$ cat config.mk
export PLATFORM = asap7
export DESIGN_NAME = step_profile_generator_flat
export DESIGN_NICKNAME = d
export VERILOG_FILES = /design/src/rtl/step_profile_generator_if.sv /design/src/rtl/step_profile_generator.sv /design/src/flat_wrapper.sv
export SDC_FILE = /design/constraint.sdc
export NUM_CORES = 1
export LEC_CHECK = 0
export CAP_MARGIN = 10
export CORE_MARGIN = 1.5
export CORE_UTILIZATION = 50
export CORNER = WC
export DETAILED_ROUTE_END_ITERATION = 6
export DONT_BUFFER_PORTS = 1
export PLACE_DENSITY_LB_ADDON = 0.05
export SYNTH_ARGS = -nofsm -noshare
export SYNTH_HDL_FRONTEND = slang
export SYNTH_SLANG_ARGS = --single-unit
$ cat constraint.sdc
# times in ps, capacitances in fF
create_clock -name clk -period 1300 [get_ports clk]
set_clock_uncertainty 20 [all_clocks]
set_input_delay 390 -clock clk [delete_from_list [all_inputs] [get_ports clk]]
set_output_delay 390 -clock clk [all_outputs]
set_load 1 [all_outputs]
$ cat src/rtl/step_profile_generator_if.sv
`default_nettype none
// ============================================================================
// Module   : step_profile_if
// Purpose  : Move-command valid/ready channel into the step profile generator.
// Revision : 1.0
// ============================================================================
interface step_profile_if #(
    parameter int MOVE_BITS = 32,
    parameter int RATE_BITS = 32
);
    logic                 move_valid;
    logic                 move_ready;
    logic                 move_dir;
    logic [MOVE_BITS-1:0] move_steps;
    logic [RATE_BITS-1:0] move_v0;
    logic [RATE_BITS-1:0] move_accel;

    modport master (
        output move_valid, move_dir, move_steps, move_v0, move_accel,
        input  move_ready
    );

    modport slave (
        input  move_valid, move_dir, move_steps, move_v0, move_accel,
        output move_ready
    );
endinterface
`default_nettype wire

$ cat src/rtl/step_profile_generator.sv
`default_nettype none
// ============================================================================
// Module   : step_profile_generator
// Purpose  : DDA step/dir profile generator with direction setup and abort.
// Revision : 1.0
// ============================================================================
module step_profile_generator #(
    parameter int MOVE_BITS        = 32,
    parameter int RATE_BITS        = 32,
    parameter int POS_BITS         = 32,
    parameter int STEP_HIGH_CYCLES = 4,
    parameter int DIR_SETUP_CYCLES = 8
) (
    input  wire logic                       clk,
    input  wire logic                       resetn,
    step_profile_if.slave                   s_move,
    input  wire logic                       i_abort,
    output logic                            o_step,
    output logic                            o_dir,
    output logic                            o_busy,
    output logic                            o_done,
    output logic                            o_aborted,
    output logic signed [POS_BITS-1:0]      o_position
);

    localparam int c_cnt_w = $clog2(2 * STEP_HIGH_CYCLES) + 1;
    localparam int c_set_w = $clog2(DIR_SETUP_CYCLES + 1);

    localparam logic [c_cnt_w-1:0]   c_pulse_load = c_cnt_w'(2 * STEP_HIGH_CYCLES - 1);
    localparam logic [c_cnt_w-1:0]   c_high       = c_cnt_w'(STEP_HIGH_CYCLES);
    localparam logic [c_set_w-1:0]   c_setup_load = c_set_w'(DIR_SETUP_CYCLES - 1);
    localparam logic [RATE_BITS-1:0] c_vel_max    = '1;
    localparam logic [RATE_BITS-1:0] c_vel_min    = RATE_BITS'(1);

    typedef enum logic [1:0] {
        S_IDLE  = 2'd0,
        S_SETUP = 2'd1,
        S_RUN   = 2'd2,
        S_DRAIN = 2'd3
    } state_t;

    state_t                r_state;
    state_t                w_state_next;
    logic [RATE_BITS-1:0]  r_acc;
    logic [RATE_BITS-1:0]  r_vel;
    logic [RATE_BITS-1:0]  r_accel;
    logic [MOVE_BITS-1:0]  r_steps_left;
    logic [c_set_w-1:0]    r_setup_cnt;
    logic [c_cnt_w-1:0]    r_pcnt;
    logic                  r_pending;
    logic                  r_abort_req;
    logic                  r_step;
    logic                  r_dir;
    logic                  r_done;
    logic                  r_aborted;
    logic [POS_BITS-1:0]   r_position;

    logic                  w_accept;
    logic                  w_rise;
    logic                  w_drain_exit;
    logic                  w_pulse_idle;
    logic [RATE_BITS:0]    w_sum;
    logic [RATE_BITS+1:0]  w_vel_sum;
    logic [RATE_BITS-1:0]  w_vel_sat;

    assign w_pulse_idle      = (r_pcnt == '0);
    assign w_sum             = {1'b0, r_acc} + {1'b0, r_vel};
    assign w_vel_sum         = {2'b00, r_vel} + {{2{r_accel[RATE_BITS-1]}}, r_accel};
    assign s_move.move_ready = (r_state == S_IDLE);

    // Two guard bits: the top one flags a negative sum, the next one overflow.
    always_comb begin
        w_vel_sat = w_vel_sum[RATE_BITS-1:0];
        if (w_vel_sum[RATE_BITS+1] || (w_vel_sum == '0)) begin
            w_vel_sat = c_vel_min;
        end else if (w_vel_sum[RATE_BITS]) begin
            w_vel_sat = c_vel_max;
        end
    end

    always_comb begin
        w_state_next = r_state;
        w_accept     = 1'b0;
        w_rise       = 1'b0;
        w_drain_exit = 1'b0;
        case (r_state)
            S_IDLE: begin
                if (s_move.move_valid) begin
                    w_accept = 1'b1;
                    if (s_move.move_steps != '0) begin
                        w_state_next = (s_move.move_dir != r_dir) ? S_SETUP : S_RUN;
                    end
                end
            end
            S_SETUP: begin
                if (i_abort) begin
                    w_state_next = S_DRAIN;
                end else if (r_setup_cnt == '0) begin
                    w_state_next = S_RUN;
                end
            end
            S_RUN: begin
                if (i_abort) begin
                    w_state_next = S_DRAIN;
                end else if (r_pending && w_pulse_idle) begin
                    w_rise = 1'b1;
                    if (r_steps_left == MOVE_BITS'(1)) begin
                        w_state_next = S_DRAIN;
                    end
                end
            end
            S_DRAIN: begin
                if (w_pulse_idle) begin
                    w_drain_exit = 1'b1;
                    w_state_next = S_IDLE;
                end
            end
            default: w_state_next = S_IDLE;
        endcase
    end

    always_ff @(posedge clk) begin
        if (!resetn) begin
            r_state      <= S_IDLE;
            r_acc        <= '0;
            r_vel        <= '0;
            r_accel      <= '0;
            r_steps_left <= '0;
            r_setup_cnt  <= '0;
            r_pcnt       <= '0;
            r_pending    <= 1'b0;
            r_abort_req  <= 1'b0;
            r_step       <= 1'b0;
            r_dir        <= 1'b0;
            r_done       <= 1'b0;
            r_aborted    <= 1'b0;
            r_position   <= '0;
        end else begin
            r_state <= w_state_next;
            r_done  <= 1'b0;

            if (w_accept) begin
                r_acc        <= '0;
                r_vel        <= s_move.move_v0;
                r_accel      <= s_move.move_accel;
                r_steps_left <= s_move.move_steps;
                r_aborted    <= 1'b0;
                r_abort_req  <= 1'b0;
                if (s_move.move_steps == '0) begin
                    r_done <= 1'b1;
                end else if (s_move.move_dir != r_dir) begin
                    r_dir       <= s_move.move_dir;
                    r_setup_cnt <= c_setup_load;
                end
            end

            if ((r_state == S_SETUP) && (r_setup_cnt != '0)) begin
                r_setup_cnt <= r_setup_cnt - 1'b1;
            end

            if (r_state == S_RUN) begin
                r_acc <= w_sum[RATE_BITS-1:0];
                r_vel <= w_vel_sat;
            end

            // Single-entry pending: a carry arriving while one is queued is lost.
            if ((r_state != S_RUN) || i_abort || w_rise) begin
                r_pending <= 1'b0;
            end else if (w_sum[RATE_BITS]) begin
                r_pending <= 1'b1;
            end

            // Counter spans high plus low time; step stays high while it is above c_high.
            if (w_rise) begin
                r_step       <= 1'b1;
                r_pcnt       <= c_pulse_load;
                r_position   <= r_dir ? (r_position + POS_BITS'(1)) : (r_position - POS_BITS'(1));
                r_steps_left <= r_steps_left - 1'b1;
            end else if (!w_pulse_idle) begin
                r_pcnt <= r_pcnt - 1'b1;
                r_step <= (r_pcnt > c_high);
            end

            if ((r_state != S_IDLE) && i_abort) begin
                r_abort_req <= 1'b1;
            end

            if (w_drain_exit) begin
                r_done    <= 1'b1;
                r_aborted <= r_abort_req | i_abort;
            end
        end
    end

    assign o_step     = r_step;
    assign o_dir      = r_dir;
    assign o_busy     = (r_state != S_IDLE);
    assign o_done     = r_done;
    assign o_aborted  = r_aborted;
    assign o_position = r_position;

endmodule
`default_nettype wire

$ cat src/flat_wrapper.sv
// flat-port wrapper written by rule: the top's interface ports become plain ports
module step_profile_generator_flat 
#(
    parameter int MOVE_BITS        = 32,
    parameter int RATE_BITS        = 32,
    parameter int POS_BITS         = 32,
    parameter int STEP_HIGH_CYCLES = 4,
    parameter int DIR_SETUP_CYCLES = 8
)
  (clk, resetn, i_abort, o_step, o_dir, o_busy, o_done, o_aborted, o_position, s_move_move_valid, s_move_move_dir, s_move_move_steps, s_move_move_v0, s_move_move_accel, s_move_move_ready);
  step_profile_if #(.MOVE_BITS(MOVE_BITS), .RATE_BITS(RATE_BITS)) s_move_i ();
  input  wire logic clk;
  input  wire logic resetn;
  input  wire logic i_abort;
  output logic o_step;
  output logic o_dir;
  output logic o_busy;
  output logic o_done;
  output logic o_aborted;
  output logic signed [POS_BITS-1:0] o_position;
  input wire logic [$bits(s_move_i.move_valid)-1:0] s_move_move_valid;
  input wire logic [$bits(s_move_i.move_dir)-1:0] s_move_move_dir;
  input wire logic [$bits(s_move_i.move_steps)-1:0] s_move_move_steps;
  input wire logic [$bits(s_move_i.move_v0)-1:0] s_move_move_v0;
  input wire logic [$bits(s_move_i.move_accel)-1:0] s_move_move_accel;
  output wire logic [$bits(s_move_i.move_ready)-1:0] s_move_move_ready;
  assign s_move_i.move_valid = s_move_move_valid;
  assign s_move_i.move_dir = s_move_move_dir;
  assign s_move_i.move_steps = s_move_move_steps;
  assign s_move_i.move_v0 = s_move_move_v0;
  assign s_move_i.move_accel = s_move_move_accel;
  assign s_move_move_ready = s_move_i.move_ready;
  step_profile_generator #(.MOVE_BITS(MOVE_BITS), .RATE_BITS(RATE_BITS), .POS_BITS(POS_BITS), .STEP_HIGH_CYCLES(STEP_HIGH_CYCLES), .DIR_SETUP_CYCLES(DIR_SETUP_CYCLES)) u_core (.clk(clk), .resetn(resetn), .s_move(s_move_i), .i_abort(i_abort), .o_step(o_step), .o_dir(o_dir), .o_busy(o_busy), .o_done(o_done), .o_aborted(o_aborted), .o_position(o_position));
endmodule
==> impl_metrics.csv <==
group,metric,value,unit
setup_path,cp.depth,13,
setup_path,path_class,"reg -> reg",
route,drc,0,
setup_path,critical_path_arrival,990,ps
power_and_ir_drop,p_sw_share,39.22,%
worst_hold_path,min_path_cells,2,
timing,fmax,1125,MHz
yosys,synthCells,1753,
clock_network,holdBufCountCts,0,
yosys,ys_types,47,
setup_path,rrSetupSlack,411,ps
global_routing,grt_pass1_wl,7260,um
yosys,synthFlopType,"DFFHQNx1",
yosys,mappedNetlistNets,1857,
timing,period_minus_slack,889.0,ps
cells_and_area,diodes,0,
timing,grt_setup_unrepaired,"false",
setup_path,worst-path-max-fanout,27,
timing,worst_slew_pin_slew,257.9,ps
clock_network,h-tree-depth,4,
setup_path,cp_cell_sequence,"INVx2 > FAx1 > INVx1 > OA31x2 > OA222x2 > OR3x1 > AND2x2 > AO32x1 > OR3x1 > AO21x1 > OA21x2 > XNOR2x1 > AND2x2",
floorplanning,die-area,556.4,um2
setup_path,cp-end-kind,"register",
clock_network,clock_path_buffers,2,
yosys,syn_area_per_cell,0.1209,um2
setup_path,critical-path-top-delay-family,"compound AO/OA/AOI/OAI gates",
clock_network,numCtsBuffers,17,
route,first_iter_violations,236,
global_routing,gr-total-overflow,0,
floorplanning,die_w,23.59,um
clock_network,postCtsSetupBuffers,0,
power_and_ir_drop,p_seq_share,32.5,%
place,io_buffers,0,
timing,setup_violations,0,
route,wl_per_cell,2.692,um
floorplanning,die_h,23.59,um
timing,min_period_over_period,68.38,%
route,wl,4779,um
setup_path,critPathSlowestCell,"DFFHQNx2",
cells_and_area,layout-drive-gt1-share,41.97,%
global_routing,grt_max_degree,164,
timing,hold_ws,67.82,ps
timing,hold_violations,0,
route,via_count,14910,
floorplanning,start_util,50.88,%
timing,drv_slew,0,
place,place_congestion,0.5887,
place,dp_slack,409.8,ps
setup_path,max_stage_delay,160,ps
yosys,yosys_warnings,1,
run,cap_violations,0,
worst_hold_path,min_delay_worst_endpoint,"u_core.r_setup_cnt[3]",
route,firstDrtPassIters,4,
setup_path,cp.buffers_inverters,2,
setup_path,crit_required,1401,ps
clock_network,cts_resized,0,
setup_path,r2r-start,"u_core.o_dir",
clock_network,clk_pin_slew,28,ps
timing,max-slew-margin-rel,19.41,%
outcome,outcome,"completed",
cells_and_area,final_nets,1716,
yosys,synth-async-reset-ratio,0,%
worst_hold_path,min-delay-start,"u_core.r_setup_cnt[3]",
floorplanning,ios,139,
setup_path,crit_path_start_kind,"register",
clock_network,ctsRootBufferMaster,"BUFx4",
global_routing,track_usage,10.18,%
place,dp_hpwl,3434,um
clock_network,insertion_delay,137,ps
route,ant_nets,0,
power_and_ir_drop,vdd_ir_drop_max,0.001406,V
power_and_ir_drop,pwr-share-comb,50.9,%
setup_path,r2r_end,"u_core.o_position[30]",
floorplanning,rows,75,
power_and_ir_drop,p_clk_share,16.6,%
clock_network,cts.sink_count,176,
yosys,ys_seq_area_share,24.21,%
route,via_per_inst,8.402,
timing,fin_setup_tns,0,ps
timing,fin_ws,411.0,ps
worst_hold_path,hold_path.class,"reg -> reg",
power_and_ir_drop,netSwitchingPower,0.2732,mW
global_routing,grt_pass1_vias,13530,
cells_and_area,synthToLayoutAreaGrowth,-0.9629,%
setup_path,reg2reg_depth,13,
yosys,ys_ff_latch,176,
power_and_ir_drop,power_density,3319,nW/um2
power_and_ir_drop,p_leak,2769,nW
yosys,synthesis.area,212.0,um2
floorplanning,core_area,416.6,um2
power_and_ir_drop,p_int,0.4207,mW
clock_network,cts_tree,"built",
==> cells in the final DEF, fill, tap and decap left out, types with 30 or more instances in the layout <==
cell type  Yosys  layout
DFFHQNx1     176     175
OA21x2       161     161
NAND2x1      128     128
INVx1        123     121
AO21x1       101     100
AND3x1        92      92
XNOR2x2       90      90
OA211x2       86      86
AND2x2        79      79
XOR2x2        66      66
OR2x2         64      64
NOR2x1        59      59
MAJx2         57      57
OR3x1         51      51
AOI21x1       42      42
AND4x1        38      38
OAI21x1       30      30
==> stage by stage <==
step / utilization (%) / cell area [um2] / std cells / total power, mW
2_1_floorplan: - / 212.0 / 1753 / 0.5694
3_3_place_gp: 48.89 / 203.7 / 1743 / 0.5832
3_5_place_dp: 48.89 / 203.7 / 1743 / 0.5835
4_1_cts: 50.39 / 209.9 / 1775 / 0.6989
5_1_grt: 50.39 / 209.9 / 1775 / 0.7231
6_report: 50.39 / 209.9 / 1775 / 0.6966
==> logic make-up (layout without fill, tap and decap cells) <==
logic type | Yosys count | in the layout | synth area share, %
compound gates | 485 | 485 | 25.46
xor+xnor | 160 | 160 | 12.13
fa+ha+maj | 60 | 60 | 3.818
buf+inv | 293 | 165 | 8.956
flops | 176 | 176 | 24.21
simple gates | 579 | 579 | 25.42
==> worst min-delay path, cell delays in order (launching register included) <==
cell      delay, ps
DFFHQNx1         76
OR4x1            25
INVx1            10
==> flip-flops by register name, indices dropped and copies added (netlist names) <==
register	count
u_core.o_aborted	1
u_core.o_dir	1
u_core.o_done	1
u_core.o_position	32
u_core.o_step	1
u_core.r_abort_req	1
u_core.r_acc	32
u_core.r_accel	32
u_core.r_pcnt	4
u_core.r_pending	1
u_core.r_setup_cnt	4
u_core.r_state	2
u_core.r_steps_left	32
u_core.r_vel	32
==> worst max path at each step <==
stage | start | to | slack (ps)
global route | u_core.o_dir | u_core.o_position[30] | 376
finish | u_core.o_dir | u_core.o_position[30] | 411
floorplan | u_core.o_dir | u_core.o_position[30] | 465
CTS | u_core.o_dir | u_core.o_position[30] | 413
detailed placement | u_core.o_dir | u_core.o_position[30] | 410
global placement | u_core.o_dir | u_core.o_position[30] | 420
==> cell usage after synthesis, types with 6 or more instances <==
cell type,number,share of area (%)
AND2x2,79,3.3
AND3x1,92,3.8
AND4x1,38,1.8
AND5x1,13,0.72
AO21x1,101,4.2
AO32x1,21,1.2
AOI211x1,8,0.66
AOI21x1,42,2.3
BUFx2,141,4.8
BUFx3,15,0.62
BUFx6f,13,0.89
DFFHQNx1,176,24
INVx1,123,2.5
MAJx2,57,3.5
NAND2x1,128,5.3
NOR2x1,59,2.4
OA211x2,86,4.7
OA21x2,161,7.8
OA22x2,6,0.41
OA31x2,9,0.93
OAI21x1,30,1.7
OR2x2,64,2.6
OR3x1,51,2.1
OR4x1,26,1.3
OR5x1,14,0.77
XNOR2x2,90,6.8
XOR2x2,66,5.0
==> power groups by stage <==
stage	combinational, mW	clock, mW	sequential, mW
floorplan	0.370	0	0.199
global placement	0.352	0	0.231
detailed placement	0.353	0	0.231
CTS	0.354	0.118	0.226
global route	0.371	0.123	0.230
finish	0.354	0.116	0.227
==> final cells by class <==
class / instances / area [um2]
Inverter: 123 / 5.409
Sequential cell: 176 / 51.34
Timing Repair Buffer: 10 / 0.8894
Tap cell: 150 / 4.374
Clock inverter: 9 / 1.589
Clock buffer: 23 / 4.651
Multi-Input combinational cell: 1284 / 141.7
Fill cell: 2227 / 206.7
==> layer usage <==
metal | wire, um | global-route usage, % | vias to the layer above
M7 | 0 | 0 | -
M6 | 0 | 0 | 0
M5 | 171 | 2.909 | 0
M4 | 456 | 4.490 | 131
M3 | 2243 | 19.80 | 721
M2 | 1907 | 22.61 | 8279
M1 | - | - | 5783
(Power assumes the default switching activity.)
